**config.mk**
```make
export PLATFORM = ihp-sg13g2
export DESIGN_NAME = grf_wb_flat
export DESIGN_NICKNAME = d
export VERILOG_FILES = /design/src/rtl/cpu_defs.sv /design/src/rtl/grf_wb_if.sv /design/src/rtl/grf_wb_read_port.sv /design/src/rtl/grf_wb.sv /design/src/flat_wrapper.sv
export SDC_FILE = /design/constraint.sdc
export NUM_CORES = 2
export LEC_CHECK = 0
export ABC_AREA = 1
export BUFFER_PORTS_ARGS = -buffer_cell sg13g2_buf_2
export CELL_PAD_IN_SITES_DETAIL_PLACEMENT = 0
export CELL_PAD_IN_SITES_GLOBAL_PLACEMENT = 1
export CORE_MARGIN = 22
export CORE_UTILIZATION = 44
export DETAILED_ROUTE_END_ITERATION = 16
export GPL_TIMING_DRIVEN = 0
export PLACE_DENSITY_LB_ADDON = 0.1
export SLEW_MARGIN = 30
export SYNTH_ARGS = -nofsm -noshare
export SYNTH_HDL_FRONTEND = slang
export SYNTH_SLANG_ARGS = --single-unit
```
**constraint.sdc**
```tcl
create_clock -name clk -period 1.5 [get_ports clk]
set_input_delay 0.15 -clock clk [delete_from_list [all_inputs] [get_ports clk]]
set_output_delay 0.15 -clock clk [all_outputs]
set_load 0.02 [all_outputs]
```
**src/rtl/cpu_defs.sv**
```systemverilog
// cpu_defs: datapath widths and architectural register names shared across
// the GRF, the M/W pipeline register and the hazard unit.
`default_nettype none

package cpu_defs;

  localparam int DATA_W = 32;
  localparam int ADDR_W = 5;

  localparam logic [4:0] REG_ZERO = 5'd0;
  localparam logic [4:0] REG_RA   = 5'd31;

endpackage

`default_nettype wire

```
**src/rtl/grf_wb_if.sv**
```systemverilog
// grf_wb_if: W-stage write, D-stage read ports, and write-trace record of the GRF.
`default_nettype none

interface grf_wb_if #(
  parameter int DATA_W = cpu_defs::DATA_W,
  parameter int ADDR_W = cpu_defs::ADDR_W
);

  logic              we_W;
  logic [DATA_W-1:0] a_PC_W;
  logic [ADDR_W-1:0] a_WB_W;
  logic [DATA_W-1:0] v_WB_W;
  logic [ADDR_W-1:0] ra1_D;
  logic [ADDR_W-1:0] ra2_D;
  logic [DATA_W-1:0] rd1_D;
  logic [DATA_W-1:0] rd2_D;
  logic              trace_valid;
  logic [DATA_W-1:0] trace_pc;
  logic [ADDR_W-1:0] trace_addr;
  logic [DATA_W-1:0] trace_data;
  logic [31:0]       wr_count;

  modport master (
    output we_W, a_PC_W, a_WB_W, v_WB_W, ra1_D, ra2_D,
    input  rd1_D, rd2_D, trace_valid, trace_pc, trace_addr, trace_data, wr_count
  );

  modport slave (
    input  we_W, a_PC_W, a_WB_W, v_WB_W, ra1_D, ra2_D,
    output rd1_D, rd2_D, trace_valid, trace_pc, trace_addr, trace_data, wr_count
  );

endinterface

`default_nettype wire

```
**src/rtl/grf_wb_read_port.sv**
```systemverilog
// grf_read_port: one combinational GRF read port with zero/range check and
// optional same-cycle W-stage forwarding.
`default_nettype none

module grf_read_port #(
  parameter int DATA_W = cpu_defs::DATA_W,
  parameter int ADDR_W = cpu_defs::ADDR_W,
  parameter int NREG   = 32,
  parameter int BYPASS = 1
) (
  input  logic [ADDR_W-1:0] ra,
  input  logic              we,
  input  logic [ADDR_W-1:0] wa,
  input  logic [DATA_W-1:0] wv,
  input  logic [DATA_W-1:0] regs [NREG],
  output logic [DATA_W-1:0] rd
);

  always_comb begin
    rd = '0;
    // Index 0 and indices beyond the array read as zero, never forwarded.
    if (ra != '0 && int'(ra) < NREG) begin
      if (BYPASS != 0 && we && wa == ra) begin
        rd = wv;
      end else begin
        rd = regs[ra];
      end
    end
  end

endmodule

`default_nettype wire

```
**src/rtl/grf_wb.sv**
```systemverilog
// grf_wb: W-stage general register file with two forwarding D-stage read ports,
// a one-shot write-trace record and a committed-write counter.
`default_nettype none

module grf_wb #(
  parameter int DATA_W = cpu_defs::DATA_W,
  parameter int ADDR_W = cpu_defs::ADDR_W,
  parameter int NREG   = 32,
  parameter int BYPASS = 1
) (
  input  logic     clk,
  input  logic     reset,
  grf_wb_if.slave  bus
);

  logic [DATA_W-1:0] regs [NREG];
  logic              commit;
  logic              trace_valid;
  logic [DATA_W-1:0] trace_pc;
  logic [ADDR_W-1:0] trace_addr;
  logic [DATA_W-1:0] trace_data;
  logic [31:0]       wr_cnt;

  // Writes to index 0 or past the array are silently dropped.
  assign commit = bus.we_W && (bus.a_WB_W != '0) && (int'(bus.a_WB_W) < NREG);

  always_ff @(posedge clk or negedge reset) begin
    if (!reset) begin
      for (int i = 0; i < NREG; i++) begin
        regs[i] <= '0;
      end
    end else if (commit) begin
      regs[bus.a_WB_W] <= bus.v_WB_W;
    end
  end

  always_ff @(posedge clk or negedge reset) begin
    if (!reset) begin
      trace_valid <= 1'b0;
      trace_pc    <= '0;
      trace_addr  <= '0;
      trace_data  <= '0;
      wr_cnt      <= '0;
    end else begin
      trace_valid <= commit;
      if (commit) begin
        trace_pc   <= bus.a_PC_W;
        trace_addr <= bus.a_WB_W;
        trace_data <= bus.v_WB_W;
        wr_cnt     <= wr_cnt + 32'd1;
      end
    end
  end

  grf_read_port #(
    .DATA_W (DATA_W),
    .ADDR_W (ADDR_W),
    .NREG   (NREG),
    .BYPASS (BYPASS)
  ) u_rp1 (
    .ra   (bus.ra1_D),
    .we   (bus.we_W),
    .wa   (bus.a_WB_W),
    .wv   (bus.v_WB_W),
    .regs (regs),
    .rd   (bus.rd1_D)
  );

  grf_read_port #(
    .DATA_W (DATA_W),
    .ADDR_W (ADDR_W),
    .NREG   (NREG),
    .BYPASS (BYPASS)
  ) u_rp2 (
    .ra   (bus.ra2_D),
    .we   (bus.we_W),
    .wa   (bus.a_WB_W),
    .wv   (bus.v_WB_W),
    .regs (regs),
    .rd   (bus.rd2_D)
  );

  assign bus.trace_valid = trace_valid;
  assign bus.trace_pc    = trace_pc;
  assign bus.trace_addr  = trace_addr;
  assign bus.trace_data  = trace_data;
  assign bus.wr_count    = wr_cnt;

endmodule

`default_nettype wire
```
**src/flat_wrapper.sv**
```systemverilog
// flat-port wrapper written by rule: the top's interface ports become plain ports
module grf_wb_flat 
#(
  parameter int DATA_W = cpu_defs::DATA_W,
  parameter int ADDR_W = cpu_defs::ADDR_W,
  parameter int NREG   = 32,
  parameter int BYPASS = 1
)
  (clk, reset, bus_we_W, bus_a_PC_W, bus_a_WB_W, bus_v_WB_W, bus_ra1_D, bus_ra2_D, bus_rd1_D, bus_rd2_D, bus_trace_valid, bus_trace_pc, bus_trace_addr, bus_trace_data, bus_wr_count);
  grf_wb_if #(.DATA_W(DATA_W), .ADDR_W(ADDR_W)) bus_i ();
  input  logic clk;
  input  logic reset;
  input wire logic [$bits(bus_i.we_W)-1:0] bus_we_W;
  input wire logic [$bits(bus_i.a_PC_W)-1:0] bus_a_PC_W;
  input wire logic [$bits(bus_i.a_WB_W)-1:0] bus_a_WB_W;
  input wire logic [$bits(bus_i.v_WB_W)-1:0] bus_v_WB_W;
  input wire logic [$bits(bus_i.ra1_D)-1:0] bus_ra1_D;
  input wire logic [$bits(bus_i.ra2_D)-1:0] bus_ra2_D;
  output wire logic [$bits(bus_i.rd1_D)-1:0] bus_rd1_D;
  output wire logic [$bits(bus_i.rd2_D)-1:0] bus_rd2_D;
  output wire logic [$bits(bus_i.trace_valid)-1:0] bus_trace_valid;
  output wire logic [$bits(bus_i.trace_pc)-1:0] bus_trace_pc;
  output wire logic [$bits(bus_i.trace_addr)-1:0] bus_trace_addr;
  output wire logic [$bits(bus_i.trace_data)-1:0] bus_trace_data;
  output wire logic [$bits(bus_i.wr_count)-1:0] bus_wr_count;
  assign bus_i.we_W = bus_we_W;
  assign bus_i.a_PC_W = bus_a_PC_W;
  assign bus_i.a_WB_W = bus_a_WB_W;
  assign bus_i.v_WB_W = bus_v_WB_W;
  assign bus_i.ra1_D = bus_ra1_D;
  assign bus_i.ra2_D = bus_ra2_D;
  assign bus_rd1_D = bus_i.rd1_D;
  assign bus_rd2_D = bus_i.rd2_D;
  assign bus_trace_valid = bus_i.trace_valid;
  assign bus_trace_pc = bus_i.trace_pc;
  assign bus_trace_addr = bus_i.trace_addr;
  assign bus_trace_data = bus_i.trace_data;
  assign bus_wr_count = bus_i.wr_count;
  grf_wb #(.DATA_W(DATA_W), .ADDR_W(ADDR_W), .NREG(NREG), .BYPASS(BYPASS)) u_core (.clk(clk), .reset(reset), .bus(bus_i));
endmodule
```
-- Yosys cells after proc, flatten, opt, wreduce, memory -nomap -nowiden
Index checks and enable logic that the tools add are counted.
- output and inout bits: 166
- input port bits: 82
- word-level logic and storage cells: 67
- register bits: 1126
- reductions and logical operators: 7
- equality and inequality tests: 2
- $lt $le $gt $ge: 4
- $add $sub $neg: 1
- bitwise operators: 3
- muxes and demuxes: 13
- operator list (operator ; count):
    bitwise mux 1024 bit ; 1
    binary-select mux 32 bit (select 5 bit) ; 2
    2-to-1 mux 32 bit ; 9
    demux 32 bit (select 5 bit) ; 1
    adder 32 x 1 -> 32 bit (second input constant) ; 1
    greater-or-equal comparator 6 bit (second input constant) ; 3
    NOT 5 -> 6 bit ; 3
    nonzero test 5 bit ; 3
    equality test 5 bit ; 2
    < comparator 6 x 1 -> 1 bit (second input constant) ; 1
    logical AND 1 bit ; 4

-- Longest topological paths before layout
- depth in word-level cells: 6
- depth in mapped cells: 14
- mapped depth without buffers: 11

-- Hierarchy
A second synthesis with hierarchy kept.
- cells, all modules: 9858
- area, all modules: 124939.6 um2
- modules (own cells, without submodules) (module ; instances ; area each (um2) ; cells each ; sequential area each (um2)):
    grf_wb ; 1 ; 75493.6 ; 3726 ; 53593.7
    grf_read_port ; 2 ; 24723.0 ; 3066 ; 0.0

-- Worst setup path before layout
OpenSTA, ideal clock, no wires.
- path kind: register to register
- from: register u_core.wr_cnt[11], in the netlist u_core.bus.wr_count[11]
- to: register u_core.wr_cnt[31], in the netlist u_core.bus.wr_count[31]
- clock period less this slack: 1564 ps
- stages on the path, launching flop included: 14
- setup time: 119 ps
- buffers on the path: 3
- required time: 1381 ps
- arrival: 1445 ps
- slack: -64 ps
- path through: dfrbpq_1 -> buf_8 -> nand2_2 -> nor3_1 -> nor2b_2 -> nand4_1 -> buf_4 -> nor3_2 -> nand4_1 -> buf_4 -> nor3_2 -> nand3_1 -> nand2_1 -> nand2_2
- cells in the longest elaborated chain, start to end: 1
- ends and longest elaborated chain (item ; RTL line ; RTL):
    start, declared ; grf_wb.sv:22 ; logic [31:0] wr_cnt;
    start signal, assigned ; grf_wb.sv:50 ; wr_cnt <= wr_cnt + 32'd1;
    adder 32 x 1 -> 32 bit ; grf_wb.sv:50 ;
No other way between the ends.
A chain may end at the register's enable or synchronous reset.

-- Worst setup path in the final report
- from: input port bus_ra2_D[3]
- to: output port bus_rd2_D[29]
- cells in the longest elaborated chain, start to end: 6
- elaborated cells on any way between the ends: 9
- classes of those cells: 1 x eq/ne; 5 x mux; 1 x bitwise; 2 x reduce/logical
- ends and longest elaborated chain (item ; RTL line ; RTL):
    start, declared ; flat_wrapper.sv:18 ; input wire logic [$bits(bus_i.ra2_D)-1:0] bus_ra2_D;
    NOT 5 -> 6 bit (not written as such) ; grf_wb_read_port.sv:26 ; rd = regs[ra];
    binary-select mux 32 bit (select 5 bit) ; grf_wb_read_port.sv:26 ;
    2-to-1 mux 32 bit (not written as such) (2 in series) ; grf_wb_read_port.sv:26 ;
    2-to-1 mux 32 bit ; grf_wb_read_port.sv:23 ; if (BYPASS != 0 && we && wa == ra) begin
    2-to-1 mux 32 bit * ; grf_wb_read_port.sv:22 ; if (ra != '0 && int'(ra) < NREG) begin
    end, declared ; flat_wrapper.sv:20 ; output wire logic [$bits(bus_i.rd2_D)-1:0] bus_rd2_D;
Mark *: on every way between the ends. The rest lies on a longest branch, timed or not. The select of a mux whose other input is x is not followed.

==> impl_metrics.json <==
{
  "status": "finished, violations left",
  "violations": "max-fanout violations, negative setup slack",
  "min_period_ps": 2650,
  "coreArea_sq_um": 246000,
  "vias": 76100,
  "antenna_left": 0,
  "timing.final.crit_share": 1.77,
  "globalRoutemetal4Util": 0.129,
  "ys_top_cells_by_area": "dfrbpq_1, o21ai_1, nand2_1",
  "via_per_inst": 8.33,
  "register_area_sq_um": 54000,
  "grtUsagemetal2": 0.459,
  "taps": 0,
  "critPathCaptureType": "output port",
  "syn_inst": 7613,
  "wl_per_cell_um": 67.1,
  "crit_required_ps": 1350,
  "drv_fanout": 2,
  "p_leak_nw": 7710,
  "synthesis.yosys.warnings": 1,
  "setup_slack_ps": -1150,
  "cap_violations": 0,
  "firstDrtPassIters": 7,
  "root_buffer": "buf_16",
  "h-tree-depth": 5,
  "hold_class": "primary input to flip-flop",
  "chipWidth_um": 541,
  "row_count": 131,
  "area_growth_pct": 27.6,
  "gr-total-overflow": 0,
  "synth_area_sq_um": 109000,
  "path_clk_slew_ps": 30,
  "grt_pass1_wl_um": 774000,
  "clock_sinks": 1094,
  "yosysTopAreaCell": "dfrbpq_1",
  "dp.final_hpwl_um": 503000,
  "setup_viol": 643,
  "rsz0062_at_grt": "true",
  "worstSetupPathType": "primary input to output port",
  "multiInputGateArea_sq_um": 47000,
  "max_freq_mhz": 377,
  "final_area_sq_um": 139000,
  "cts_buffers": 186,
  "initial_core_util": 0.442,
  "ys_seq_elements": 1094,
  "synth_most_common_cell": "o21ai_1",
  "finClkSkew_ps": 9.06,
  "gp_congestion": 0.757,
  "ys_seq_area_frac": 0.493,
  "ir_drop_v": 0.0191,
  "max_slew.worst_pin.slew_ps": 749,
  "nFillCells": 13700,
  "drive_above_1_share": 0.196,
  "metal3_usage": 0.404,
  "final_nets": 9204,
  "cts_buffer_depth": 4,
  "worstPathArrival_ps": 2500,
  "routed_wl_um": 613000,
  "antenna_found_initial": 6,
  "setup_tns_ps": -92770,
  "portBuffers": 201,
  "synth_ff_type": "dfrbpq_1",
  "io_pins": 248,
  "cp_max_fo": 8,
  "p_per_area_nw_per_um2": 687,
  "cp-start-kind": "primary input",
  "postPlaceCellArea_sq_um": 117000,
  "synth_top_area_frac": 0.493,
  "avgSynthCellArea_sq_um": 14.3,
  "grt-busiest-layer": "Metal2",
  "drc": 0,
  "slew_violations": 0,
  "synth_common_cells": "o21ai_1, nand2_1, dfrbpq_1",
  "cts_tree": "built",
  "yosysUniqueCellTypes": 34,
  "die_area_sq_um": 293000,
  "drtIter0Drc": 12300,
  "slew_headroom": 0.701,
  "fp.dieH_um": 541,
  "insertion_delay_ps": 450,
  "syn-num-nets": 7695,
  "first_global_vias": 68300,
  "grt_max_degree": 17,
  "track_usage": 0.259,
  "hold_violations": 0
}
[final cells by class]
| class | instances | share of cell area |
|---|---|---|
| Sequential cell | 1094 | 0.389 |
| Multi-Input combinational cell | 5144 | 0.339 |
| Timing Repair Buffer | 1333 | 0.118 |
| Clock buffer | 195 | 0.0638 |
| Buffer | 781 | 0.0610 |
| Inverter | 582 | 0.0289 |
| Antenna cell | 7 | 0.000275 |
| Clock inverter | 1 | 0.0000523 |
[worst paths after layout]
check                                              from                       to  slack [ps]  cells after the start
worst min-delay path                      bus_v_WB_W[4]         u_core.regs[740]         150                      3
min in group asynchronous                         reset         u_core.regs[892]         520                      3
worst max register to register  u_core.bus.wr_count[15]  u_core.bus.wr_count[31]         -10                     13
worst min register to register         u_core.regs[409]         u_core.regs[409]         290                      2
worst max-delay path                       bus_ra2_D[3]            bus_rd2_D[29]       -1150                     10
max in group asynchronous                         reset         u_core.regs[333]        -100                      6
[registers in the layout, summed over array words and instances (netlist names)]
name,cells
u_core.bus.wr_count,32
u_core.bus.trace_data,32
u_core.bus.trace_addr,5
u_core.bus.trace_pc,32
u_core.bus.trace_valid,1
u_core.regs,992
[timing repair]
action | in CTS | in global routing
pin swaps | 381 | 286
resized for setup | 1950 | 314
gates cloned | 0 | 0
setup buffers | 107 | 82
endpoints found under the hold margin | 71 | 1
hold buffers | 65 | 1
setup endpoints to repair | 1156 | 360
[through the flow]
step / hold slack [ps] / util / setup slack, ps / total power [W] / cells
floorplan: 247 / - / -46.2 / 0.0549 / 7613
global placement: 278 / 0.449 / -13230 / 0.0638 / 7814
detailed placement: 281 / 0.476 / -2200 / 0.0627 / 8714
CTS: 12.1 / 0.557 / -1030 / 0.0931 / 9070
global route: 25.1 / 0.564 / -1080 / 0.0964 / 9133
finish: 150 / 0.564 / -1150 / 0.0952 / 9137
[routing by layer]
| layer | routed length [um] | part of all wire | up-vias |
|---|---|---|---|
| Metal1 | - | - | 29800 |
| Metal5 | 51400 | 0.084 | - |
| Metal4 | 123000 | 0.20 | 2694 |
| Metal3 | 249000 | 0.41 | 8566 |
| Metal2 | 190000 | 0.31 | 35000 |
[where the power goes]
part	switching (W)	internal, W	total [W]
clock	0.0101	0.0189	0.0290
sequential	0.00301	0.0466	0.0496
combinational	0.0113	0.00538	0.0166
total	0.0243	0.0709	0.0952
[logic make-up after synthesis]
| group | count (synthesis) | share of synthesized area |
|---|---|---|
| AO/OA/AOI/OAI | 3058 | 0.266 |
| XOR/XNOR | 27 | 0.00361 |
| buffers and inverters | 1375 | 0.0849 |
| flip-flops | 1094 | 0.493 |
| multiplexers | 46 | 0.00768 |
| AND/OR/NAND/NOR | 2013 | 0.144 |
[worst max-delay path: stages]
cell	delay, ps
buf_2	130
buf_2	160
buf_4	180
buf_1	190
buf_4	220
nand3_1	610
nand3_1	360
o21ai_1	250
a21oi_1	120
buf_2	120
[layout by cell type (no fill, tap or decap), types with 106 or more instances in the layout]
master	count
nand3_1	328
buf_4	192
inv_4	118
dfrbpq_2	206
buf_8	292
dfrbpq_1	888
a22oi_1	340
nor2_1	137
buf_16	249
inv_2	106
o21ai_1	1614
a21o_1	157
inv_1	358
a21oi_1	780
buf_2	391
a21oi_2	158
nand2_1	1377
buf_1	1119
Power figures use the tool's default switching activity.
